==> config.mk <==
export PLATFORM = ihp-sg13g2
export DESIGN_NAME = imem_loader
export DESIGN_NICKNAME = d
export VERILOG_FILES = /design/src/rtl/imem_loader_pkg.sv /design/src/rtl/imem_wr_port_reg.sv /design/src/rtl/imem_loader.sv
export SDC_FILE = /design/constraint.sdc
export NUM_CORES = 1
export LEC_CHECK = 0
export BUFFER_PORTS_ARGS = -buffer_cell sg13g2_buf_4
export CORE_UTILIZATION = 42
export DETAILED_ROUTE_END_ITERATION = 6
export PLACE_DENSITY = 0.67
export SYNTH_ARGS = -nofsm -noshare
export SYNTH_HDL_FRONTEND = slang
export SYNTH_SLANG_ARGS = --single-unit
==> constraint.sdc <==
create_clock -name clk -period 2.2 [get_ports clk]
set_clock_uncertainty 0.15 [all_clocks]
set_input_delay 0.11 -clock clk [delete_from_list [all_inputs] [get_ports clk]]
set_output_delay 0.11 -clock clk [all_outputs]
set_load 0.01 [all_outputs]
==> src/rtl/imem_loader_pkg.sv <==
// imem_loader_pkg: state encoding and instruction memory geometry shared with the fetch stage
package imem_loader_pkg;
   localparam int IMEM_DEPTH  = 512;
   localparam int IMEM_ADDR_W = 9;
   localparam int INSTR_W     = 32;
   typedef enum logic [1:0] {ST_HALT, ST_LOAD, ST_FLUSH, ST_RUN} state_e;
endpackage

==> src/rtl/imem_wr_port_reg.sv <==
// imem_wr_port_reg: registered imem write port with auto-incrementing write pointer
module imem_wr_port_reg #(
   parameter int ADDR_W = 9,
   parameter int DATA_W = 32
) (
   input  logic              clk,
   input  logic              rst,
   input  logic              load_i,
   input  logic [ADDR_W-1:0] base_i,
   input  logic              accept_i,
   input  logic [DATA_W-1:0] data_i,
   output logic              we_o,
   output logic [ADDR_W-1:0] addr_o,
   output logic [DATA_W-1:0] data_o,
   output logic              wrap_o
);
   logic              we_q;
   logic [ADDR_W-1:0] addr_q, ptr_q, ptr_d;
   logic [DATA_W-1:0] data_q;
   // pointer reloads on a new command, otherwise steps once per accepted word
   always_comb begin
      ptr_d = load_i ? base_i : accept_i ? ptr_q + (ADDR_W)'(1) : ptr_q;
   end
   // write strobe, address and data registered one cycle after the accept; addr/data hold when idle
   always_ff @(posedge clk or posedge rst) begin
      if (rst) begin
         we_q   <= 1'b0;
         addr_q <= '0;
         data_q <= '0;
         ptr_q  <= '0;
      end else begin
         we_q  <= accept_i;
         ptr_q <= ptr_d;
         if (accept_i) begin
            addr_q <= ptr_q;
            data_q <= data_i;
         end
      end
   end
   assign wrap_o = accept_i && (ptr_q == '1);
   assign we_o   = we_q;
   assign addr_o = addr_q;
   assign data_o = data_q;
endmodule

==> src/rtl/imem_loader.sv <==
// imem_loader: host program loader that writes imem and holds the core in reset while loading
module imem_loader
   import imem_loader_pkg::*;
#(
   parameter int ADDR_W   = IMEM_ADDR_W,
   parameter int DATA_W   = INSTR_W,
   parameter bit AUTO_RUN = 1'b1
) (
   input  logic              clk,
   input  logic              rst,
   input  logic              cmd_start,
   input  logic [ADDR_W-1:0] cmd_base,
   input  logic [ADDR_W:0]   cmd_len,
   input  logic              cmd_run,
   input  logic              cmd_abort,
   input  logic              host_valid,
   input  logic [DATA_W-1:0] host_data,
   output logic              host_ready,
   output logic              write_to_imem,
   output logic [ADDR_W-1:0] addr_imem_host,
   output logic [DATA_W-1:0] imem_data,
   output logic              core_rst,
   output logic              busy,
   output logic              load_done,
   output logic              load_err,
   output logic              wrap_seen,
   output logic [ADDR_W:0]   word_count,
   output logic [DATA_W-1:0] checksum
);
   localparam logic [ADDR_W:0] MAX_LEN = (ADDR_W+1)'(1) << ADDR_W;
   localparam logic [ADDR_W:0] ONE     = (ADDR_W+1)'(1);
   state_e            state_q, state_d;
   logic              err_q, err_d, wrap_q, wrap_d, done_q, done_d;
   logic              ready_q, busy_q, core_rst_q;
   logic [ADDR_W:0]   cnt_q, cnt_d, rem_q, rem_d;
   logic [DATA_W-1:0] sum_q, sum_d;
   logic              accept, start_ok, len_ok, wrap_hit;
   assign accept   = ready_q && host_valid;
   assign start_ok = cmd_start && (state_q == ST_HALT || state_q == ST_RUN);
   assign len_ok   = (cmd_len != '0) && (cmd_len <= MAX_LEN);
   imem_wr_port_reg #(.ADDR_W(ADDR_W), .DATA_W(DATA_W)) u_wr (
      .clk      (clk),
      .rst      (rst),
      .load_i   (start_ok),
      .base_i   (cmd_base),
      .accept_i (accept),
      .data_i   (host_data),
      .we_o     (write_to_imem),
      .addr_o   (addr_imem_host),
      .data_o   (imem_data),
      .wrap_o   (wrap_hit)
   );
   // next state and load bookkeeping; abort outranks completion of the final word
   always_comb begin
      state_d = state_q;
      err_d   = err_q;
      wrap_d  = wrap_q;
      cnt_d   = cnt_q;
      sum_d   = sum_q;
      rem_d   = rem_q;
      done_d  = 1'b0;
      case (state_q)
         ST_HALT, ST_RUN: begin
            if (cmd_start) begin
               cnt_d   = '0;
               sum_d   = '0;
               wrap_d  = 1'b0;
               err_d   = !len_ok;
               rem_d   = cmd_len;
               state_d = len_ok ? ST_LOAD : ST_HALT;
            end else if (state_q == ST_HALT && cmd_run) begin
               state_d = ST_RUN;
            end
         end
         ST_LOAD: begin
            if (accept) begin
               cnt_d  = cnt_q + ONE;
               sum_d  = sum_q + host_data;
               rem_d  = rem_q - ONE;
               wrap_d = wrap_q || wrap_hit;
               if (rem_q == ONE) begin
                  state_d = ST_FLUSH;
                  done_d  = 1'b1;
               end
            end
            if (cmd_abort) begin
               state_d = ST_HALT;
               err_d   = 1'b1;
               done_d  = 1'b0;
            end
         end
         ST_FLUSH: state_d = AUTO_RUN ? ST_RUN : ST_HALT;
         default:  state_d = ST_HALT;
      endcase
   end
   // state and status registers; ready/busy/core_rst are registered copies of the next state
   always_ff @(posedge clk or posedge rst) begin
      if (rst) begin
         state_q    <= ST_HALT;
         err_q      <= 1'b0;
         wrap_q     <= 1'b0;
         done_q     <= 1'b0;
         cnt_q      <= '0;
         sum_q      <= '0;
         rem_q      <= '0;
         ready_q    <= 1'b0;
         busy_q     <= 1'b0;
         core_rst_q <= 1'b1;
      end else begin
         state_q    <= state_d;
         err_q      <= err_d;
         wrap_q     <= wrap_d;
         done_q     <= done_d;
         cnt_q      <= cnt_d;
         sum_q      <= sum_d;
         rem_q      <= rem_d;
         ready_q    <= state_d == ST_LOAD;
         busy_q     <= state_d == ST_LOAD || state_d == ST_FLUSH;
         core_rst_q <= state_d != ST_RUN;
      end
   end
   assign host_ready = ready_q;
   assign busy       = busy_q;
   assign core_rst   = core_rst_q;
   assign load_done  = done_q;
   assign load_err   = err_q;
   assign wrap_seen  = wrap_q;
   assign word_count = cnt_q;
   assign checksum   = sum_q;
endmodule

==> results.yml, run 1 <==
status:
  status: "finished with violations"
  violations: "fanout limit, setup timing"
clock_tree:
  cts_tree: "done"
  clkTransAtPathRegs_ps: 30
  clock_latency_ps: 300
  h-tree-depth: 4
  clockBufferDepth: 2
  clock-sinks: 111
  cts_buffers: 17
  cts_root_buffer: "buf_8"
timing:
  tightest_slew_ps: 317
  fin_crit_ps: 2510
  hold_viol_final: 0
  setup_viol: 8
  rsz0062_at_grt: "true"
  clock.fmax_ghz: 0.398
  period_share: 1.14
  slew_headroom: 0.874
  slew_viol_final: 0
  setup_slack_ps: -314
  drv_fanout: 1
  whs_ps: 48.4
place:
  dp_worst_setup_slack_ps: -286
  routabilityCongestion: 0.521
  place_area_um2: 14100
  port-buffer-count: 146
  place_hpwl_um: 20800
  dp.cells: 961
hold_path:
  min_path_type: "input port to register"
critical_path:
  critPathMaxFanout: 7
  crit_slowest_cell: "dfrbpq_2"
  critPathTopFamily: "compound AO/OA/AOI/OAI gates"
  worstPathRequired_ps: 2220
  critical_path_buf_inv_count: 3
  path_class: "register to register"
  cp_cell_sequence: "a221oi_1 > nor3_1 > a22oi_1 > o21ai_1 > o21ai_1 > buf_2 > nand3_1 > a221oi_1 > buf_2 > o21ai_1 > a21oi_2 > a21oi_2 > a221oi_1 > buf_2 > o21ai_1 > xnor2_1 > nand3b_1 > o21ai_1"
  cpMostUsedCell: "o21ai_1"
  arrival_ps: 2540
  endpoint_kind: "register"
  crit_path_start_kind: "register"
  max_stage_delay_ps: 210
synthesis:
  synth.distinct_cells: 34
  synth_area_um2: 11300
  synth-compound-area-share: 0.167
  synth_top_area_cell: "dfrbpq_1"
  ys.warnings.count: 1
  synth.area.mux_share: 0.0402
  syn_inst: 711
  synth_ff_type: "dfrbpq_1"
  synth.top_cell.area_share: 0.482
  synth_xor_area_frac: 0.0617
  seq_area_frac_synth: 0.482
  yosys.area_share.simple: 0.195
  ys_top_cells_by_area: "dfrbpq_1, o21ai_1, nand2_1, xnor2_1, nor2_1"
  avgSynthCellArea_um2: 15.9
  synth_comb_area_leader: "simple AND/OR/NAND/NOR gates"
  synth-seq-cells: 111
  synth_nets: 768
grt:
  busiest_layer: "Metal2"
  grt_overflow: 0
  grt_use_metal3: 0.147
  gr-usage-metal4: 0.00213
  grt_pass1_wl_um: 43100
  antenna_found_initial: 0
  grt_max_degree: 17
  first_global_vias: 6458
  use_metal2: 0.230
  grt.total_usage: 0.0927
drt:
  viasPerCell: 5.78
  drtAntennaViolNets: 0
  vias: 6192
  wl_per_cell_um: 25.3
  wl_um: 27100
  drc: 0
  dr.pass1.iters: 4
  drtIter0Drc: 438
floorplan:
  chipWidth_um: 199
  dieArea_um2: 39600
  core_area_um2: 26600
  ios: 147
  tap_cells: 0
  die_y_um: 199
  initial_core_util: 0.424
  rows: 43
run:
  maxCapViolCount: 0
pwr:
  ir_worst_vdd_mv: 8.20
  p_leak_nw: 786
  power_density_nw_per_um2: 576
final_layout:
  layout.cells.non_filler: 1072
  num_antenna_cells: 0
  final_area_um2: 16100
  area_growth_pct: 42.7
  drive_above_1_share: 0.205
  fillers: 1381
  fin_nets: 1116
  fin_util: 0.606
-- placed cells by master (no fill, tap or decap), drive strengths merged --
| cell | count |
|---|---|
| buf | 340 |
| dfrbpq | 111 |
| o21ai | 105 |
| nand2 | 86 |
| nor2 | 67 |
| dlygate4sd3 | 56 |
| inv | 43 |
| a21oi | 35 |
| xnor2 | 33 |
| mux2 | 25 |
| nand3 | 25 |
| a21o | 21 |
| nor3 | 20 |
| nand2b | 15 |
| xor2 | 15 |
| a22oi | 15 |
| a221oi | 12 |
| or2 | 10 |
| and2 | 9 |
| or3 | 9 |
| nor2b | 8 |
| nor4 | 6 |
| and3 | 2 |
| nand3b | 2 |
| nand4 | 2 |
-- final timing paths --
kind,from,to,slack (ps),depth (start not counted)
max,checksum[6],checksum[30],-310,18
min,host_data[9],checksum[9],50,5
max reg2reg,checksum[6],checksum[30],-310,18
min reg2reg,u_wr.data_o[6],u_wr.data_o[6],130,2
max in group asynchronous,rst,u_wr.ptr_q[2],1000,6
min in group asynchronous,rst,u_wr.data_o[28],310,3
-- per-stage QoR --
step | power [W] | setup TNS (ps)
finish | 0.00927 | -1360
global route | 0.00979 | -3410
CTS | 0.00930 | -1380
detailed placement | 0.00736 | -1190
global placement | 0.00724 | -481
floorplan | 0.00585 | -117
-- repair_timing --
action                                  4_1_cts  5_1_grt
gates resized for setup                       5       24
hold endpoints to repair                     74        0
cloned                                        0        0
endpoints found under the setup margin        9       17
setup buffers                                34       14
pin swaps                                    22       37
hold buffers                                 56        0
-- routing by layer --
layer / wire length, um / vias to the layer above
Metal4: 891 / 0
Metal3: 11800 / 136
Metal2: 14500 / 2828
Metal5: 0 / -
Metal1: - / 3228
-- worst min-delay path: stages --
cell and delay (ps):
buf_4 60, buf_1 100, xor2_1 100, a22oi_1 60, inv_1 30
-- cell type report --
type	count	area (um^2)	share of cell area
clock buffers	31	851	0.0528
clock inverters	1	5.44	0.000338
inverters	42	230	0.0143
multi-input cells	522	5320	0.330
flip-flops and latches	111	5450	0.338
repair buffers	365	4250	0.264
-- flip-flops by register name, summed over array words and instances (netlist names), 2 cells and up --
register,count
u_wr.data_o,32
checksum,32
u_wr.addr_o,9
u_wr.ptr_q,9
state_q,2
word_count,10
rem_q,10
-- where the power goes --
group | switching [W] | internal, W
Clock | 0.000611 | 0.00116
Sequential | 0.000421 | 0.00389
Combinational | 0.00155 | 0.00163
-- cell usage after synthesis (8+ instances only) --
master,number
nor3_1,20
or2_1,8
nand2b_1,15
xnor2_1,33
nand3_1,25
xor2_1,15
o21ai_1,105
nor2b_1,8
nand2_1,85
and2_1,9
a22oi_1,15
dfrbpq_1,111
mux2_1,25
a221oi_1,12
nor2_1,63
buf_1,26
a21o_1,21
inv_1,42
or3_1,8
a21oi_1,33
-- kinds of logic after synthesis --
logic type	Yosys count
compound gates	188
simple gates	261
flops	111
buf+inv	78
xor+xnor	48
mux	25
No activity file was read; power rests on OpenSTA's default activity.
==> run 2: changes to the inputs <==
--- a/config.mk
+++ b/config.mk
@@ -7,8 +7,10 @@
 export LEC_CHECK = 0
 export BUFFER_PORTS_ARGS = -buffer_cell sg13g2_buf_4
 export CORE_UTILIZATION = 42
+export CTS_CLUSTER_DIAMETER = 100
 export DETAILED_ROUTE_END_ITERATION = 6
 export PLACE_DENSITY = 0.67
+export RECOVER_POWER = 50
 export SYNTH_ARGS = -nofsm -noshare
 export SYNTH_HDL_FRONTEND = slang
 export SYNTH_SLANG_ARGS = --single-unit
==> run 2 against run 1 <==
The run still ends with fanout limit, setup timing unresolved. Core utilization shrank 1.0 points. Combinational power is 6.3% lower. Routed wire length barely moved. Count of clock-buffer cells in the layout unchanged. Critical path depth did not move. Highest routed layer unchanged.
==> results.yml, run 2 (synthesis results as in run 1) <==
critical_path:
  arrival_ps: 2530
  crit_path_start_kind: "register"
  worstPathRequired_ps: 2220
  critPathMaxFanout: 7
  path_class: "register to register"
  endpoint_kind: "register"
place:
  port-buffer-count: 146
  dp_worst_setup_slack_ps: -286
  routabilityCongestion: 0.521
  place_area_um2: 14100
  place_hpwl_um: 20800
floorplan:
  initial_core_util: 0.424
  core_area_um2: 26600
  die_y_um: 199
  chipWidth_um: 199
  ios: 147
  rows: 43
  tap_cells: 0
  dieArea_um2: 39600
timing:
  setup_slack_ps: -308
  drv_fanout: 1
  hold_viol_final: 0
  tightest_slew_ps: 318
  setup_viol: 8
  rsz0062_at_grt: "true"
  slew_viol_final: 0
  slew_headroom: 0.873
  tns_ps: -1330
  period_share: 1.14
  clock.fmax_ghz: 0.399
  fin_crit_ps: 2510
drt:
  wl_per_cell_um: 25.3
  drtAntennaViolNets: 0
  drc: 0
  vias: 6189
  drtIter0Drc: 403
  viasPerCell: 5.77
  dr.pass1.iters: 4
  wl_um: 27200
status:
  status: "finished with violations"
  violations: "fanout limit, setup timing"
final_layout:
  num_antenna_cells: 0
  fin_nets: 1116
  drive_above_1_share: 0.126
  final_area_um2: 15800
  layout_common_cells: "buf_1, o21ai_1, dfrbpq_1, nand2_1, buf_4"
  mostFrequentLayoutCell: "buf_1"
  fin_util: 0.596
  area_growth_pct: 40.4
grt:
  grt_max_degree: 17
  antenna_found_initial: 0
  grt.total_usage: 0.0927
  grt_overflow: 0
  grt_pass1_wl_um: 43100
  first_global_vias: 6458
pwr:
  power_density_nw_per_um2: 570
  totalPowerFinal_w: 0.00903
  p_leak_nw: 785
  ir_worst_vdd_mv: 5.83
run:
  maxCapViolCount: 0
clock_tree:
  cts_root_buffer: "buf_8"
  h-tree-depth: 4
  clockBufferDepth: 2
  cts_tree: "done"
  cts_buffers: 17
  clkTransAtPathRegs_ps: 30
  clock-sinks: 111
  clock_latency_ps: 300
hold_path:
  min_path_type: "input port to register"
## run 2: cell type report
type / count / area [um^2]
Clock buffer: 31 / 851
Fill cell: 1409 / 10800
Timing Repair Buffer: 365 / 3990
Inverter: 42 / 229
Sequential cell: 111 / 5450
Multi-Input combinational cell: 522 / 5320
Clock inverter: 1 / 5.44
## run 2: routing by layer
layer | routed length (um) | up-vias | global-route usage | part of all wire
Metal5 | 0 | - | 0 | 0
Metal2 | 14500 | 2830 | 0.230 | 0.53
Metal3 | 11800 | 132 | 0.147 | 0.43
Metal1 | - | 3227 | - | -
Metal4 | 898 | 0 | 0.00213 | 0.033
## run 2: final timing paths
path / from / endpoint / slack, ps / depth (start not counted)
setup / recovery: checksum[6] / checksum[30] / -310 / 18
hold / removal: host_data[9] / checksum[9] / 50 / 5
setup reg to reg: checksum[6] / checksum[30] / -310 / 18
hold reg to reg: u_wr.data_o[6] / u_wr.data_o[6] / 130 / 2
max in group asynchronous: rst / u_wr.ptr_q[2] / 640 / 6
min in group asynchronous: rst / u_wr.data_o[28] / 530 / 3
## run 2: repair_timing
item / CTS / global route
hold buffers: 56 / 0
hold endpoints to repair: 74 / 0
resized for setup: 5 / 24
setup buffers: 34 / 14
setup endpoints to repair: 9 / 17
pin swaps: 22 / 37
## run 2: report_power, final
group / switching, W / internal (W) / total [W]
sequential: 0.000390 / 0.00389 / 0.00428
clock: 0.000608 / 0.00116 / 0.00177
combinational: 0.00155 / 0.00143 / 0.00298
total: 0.00255 / 0.00648 / 0.00903
## run 2: critical path: stages, from the launching register on
cell      delay [ps]
dfrbpq_2         210
a221oi_1         170
nor3_1            70
a22oi_1          100
o21ai_1          110
o21ai_1          120
buf_2            110
nand3_1          100
a221oi_1         160
buf_2            130
o21ai_1          130
a21oi_2          120
a21oi_2           50
a221oi_1         140
buf_2            130
o21ai_1           80
xnor2_1          130
nand3b_1         120
o21ai_1           50
## run 2: stage by stage
step           hold slack (ps)  std cells
5_1_grt                   47.3       1072
2_1_floorplan             55.6        711
4_1_cts                   24.2       1070
6_report                  48.5       1072
3_5_place_dp               129        961
3_3_place_gp               125        961
==> run 3: changes to the inputs <==
--- a/config.mk
+++ b/config.mk
@@ -13,4 +13,5 @@
 export RECOVER_POWER = 50
 export SYNTH_ARGS = -nofsm -noshare
 export SYNTH_HDL_FRONTEND = slang
+export SYNTH_HIERARCHICAL = 1
 export SYNTH_SLANG_ARGS = --single-unit
==> run 3 against run 2 <==
The flow still finishes with violations (fanout limit, setup timing). Non-clock buffer count decreased by 65. Routed wire length decreased by 5.9%. Setup slack improved by 230 ps. Total power increased by 3.0%. Via count decreased by 2.6%. Count of clock-buffer cells in the layout decreased by 14. Area after synthesis increased by 3.2%.
==> results.yml, run 3 <==
synthesis:
  synth-seq-cells: 111
  avgSynthCellArea_um2: 15.9
  syn_inst: 735
  synth_top_area_cell: "dfrbpq_1"
  ys_top_cells_by_area: "dfrbpq_1, o21ai_1, mux2_1, nand2_1, nor2_1"
  synth_ff_type: "dfrbpq_1"
  synth.distinct_cells: 29
  synth_area_um2: 11700
  synth.top_cell.area_share: 0.467
  synth_common_cells: "dfrbpq_1, o21ai_1, nand2_1, nor2_1"
  seq_area_frac_synth: 0.467
  synth.most_common_cell: "dfrbpq_1"
  ys.warnings.count: 4
  synth_nets: 792
floorplan:
  dieArea_um2: 40600
  initial_core_util: 0.432
  ios: 147
  core_area_um2: 27000
  chipWidth_um: 202
  die_y_um: 202
  tap_cells: 0
  rows: 43
timing:
  fin_crit_ps: 2280
  slew_viol_final: 0
  clock.fmax_ghz: 0.438
  slew_headroom: 0.871
  setup_viol: 5
  hold_viol_final: 0
  period_share: 1.04
  rsz0062_at_grt: "true"
  drv_fanout: 1
  setup_slack_ps: -81.0
  tightest_slew_ps: 324
  whs_ps: 72.4
pwr:
  ir_worst_vdd_mv: 4.16
  swShare: 0.283
  p_int_w: 0.00666
  power.switching_w: 0.00263
  p_clk_frac: 0.179
  p_leak_nw: 822
  sequentialPowerShare: 0.477
  p_comb_frac: 0.345
  power_density_nw_per_um2: 591
final_layout:
  fin_nets: 1068
  final_area_um2: 15700
  layout.cells.non_filler: 1010
  drive_above_1_share: 0.132
  area_growth_pct: 35.0
  mostFrequentLayoutCell: "dfrbpq_1"
  num_antenna_cells: 0
  layout_common_cells: "dfrbpq_1, buf_1, buf_4, o21ai_1, nand2_1"
drt:
  wl_metal2_um: 12900
  drc: 0
  drtAntennaViolNets: 0
  dr.pass1.iters: 5
  wl_um: 25600
  maxUsedRoutingLayer: "Metal5"
  vias: 6028
  wl_per_cell_um: 25.3
  drtIter0Drc: 334
  viasPerCell: 5.97
  wl_metal3_um: 12000
  route.metal4.wl_um: 579
place:
  place_area_um2: 14000
  routabilityCongestion: 0.522
  dp.cells: 919
  port-buffer-count: 146
  place_hpwl_um: 19600
critical_path:
  startpoint: "checksum[1]"
  crit_path_start_kind: "register"
  worstPathRequired_ps: 2220
  endpoint_kind: "register"
  critPathMaxFanout: 5
  path_class: "register to register"
  rr_startpoint: "checksum[1]"
  arrival_ps: 2310
clock_tree:
  clock_latency_ps: 300
  cts_tree: "done"
  cts_buffers: 17
  clkTransAtPathRegs_ps: 30
  h-tree-depth: 4
  clock-sinks: 111
  clockBufferDepth: 2
  cts_root_buffer: "buf_8"
grt:
  first_global_vias: 6318
  antenna_found_initial: 0
  grt_pass1_wl_um: 40700
  grt_overflow: 0
  grt_max_degree: 17
  grt.total_usage: 0.0864
hold_path:
  min_path_type: "input port to register"
  min_from: "host_data[30]"
status:
  violations: "fanout limit, setup timing"
  status: "finished with violations"
run:
  maxCapViolCount: 0
==> run 3: changes by cell type after synthesis, sizes merged, moves of 7 or more <==
cell | before | now
a221oi | 12 | 19
buf | 36 | 43
a21oi | 35 | 48
xnor2 | 33 | 26
mux2 | 25 | 42
nand2 | 86 | 65
o21ai | 105 | 89
nand4 | 2 | 9
==> run 3: per-stage QoR <==
stage	setup TNS (ps)	worst slack, ps	power (W)	util
after floorplan	0	85.3	0.00620	-
after global placement	-10.5	-10.5	0.00763	0.519
after detailed placement	-197	-77.9	0.00767	0.519
after CTS	-266	-76.5	0.00944	0.583
after global routing	-2330	-311	0.00985	0.582
final	-289	-81.0	0.00930	0.582
==> run 3: final cells by class <==
type / count / area (um^2)
Clock buffer: 17 / 749
Clock inverter: 1 / 5.44
Fill cell: 1434 / 11300
Inverter: 48 / 261
Multi-Input combinational cell: 533 / 5600
Sequential cell: 111 / 5440
Timing Repair Buffer: 300 / 3670
==> run 3: cells by family after synthesis <==
kind of cell    share of synthesized area
simple gates                        0.185
compound gates                      0.169
flops                               0.467
buf+inv                            0.0568
xor+xnor                           0.0573
mux                                0.0654
==> run 3: worst max-delay path: stages (launching register included) <==
cell,delay [ps]
dfrbpq_2,190
a22oi_1,100
o21ai_1,160
nand3_1,140
buf_1,90
a221oi_1,200
a221oi_1,160
buf_8,120
a21o_1,100
a22oi_1,140
a221oi_1,120
o21ai_1,180
buf_1,120
buf_1,70
nand3_1,70
o21ai_1,40
==> run 3: per-layer routing <==
layer	global-route usage	vias to the layer above
Metal1	-	3192
Metal2	0.208	2723
Metal3	0.143	111
Metal4	0.000772	2
Metal5	0	-
==> run 3: what timing repair did <==
action / CTS / global route
pin swaps: 12 / 21
endpoints found under the hold margin: 86 / 0
hold buffers: 55 / 0
setup endpoints to repair: 5 / 18
setup buffers: 12 / 12
resized for setup: 2 / 9
==> run 3: power by group through the flow <==
stage | Clock, W | Sequential [W] | Combinational [W]
finish | 0.00166 | 0.00443 | 0.00320
global placement | 0 | 0.00446 | 0.00317
global route | 0.00176 | 0.00452 | 0.00357
CTS | 0.00170 | 0.00446 | 0.00329
floorplan | 0 | 0.00446 | 0.00174
detailed placement | 0 | 0.00447 | 0.00320
==> run 3: worst paths after layout <==
| kind | endpoint | slack [ps] | cells past startpoint |
|---|---|---|---|
| max in group asynchronous | checksum[4] | 1160 | 4 |
| max | checksum[31] | -80 | 15 |
| min | checksum[31] | 70 | 6 |
| max reg2reg | checksum[31] | -80 | 15 |
| min reg2reg | wrap_seen | 130 | 2 |
| min in group asynchronous | checksum[31] | 180 | 2 |
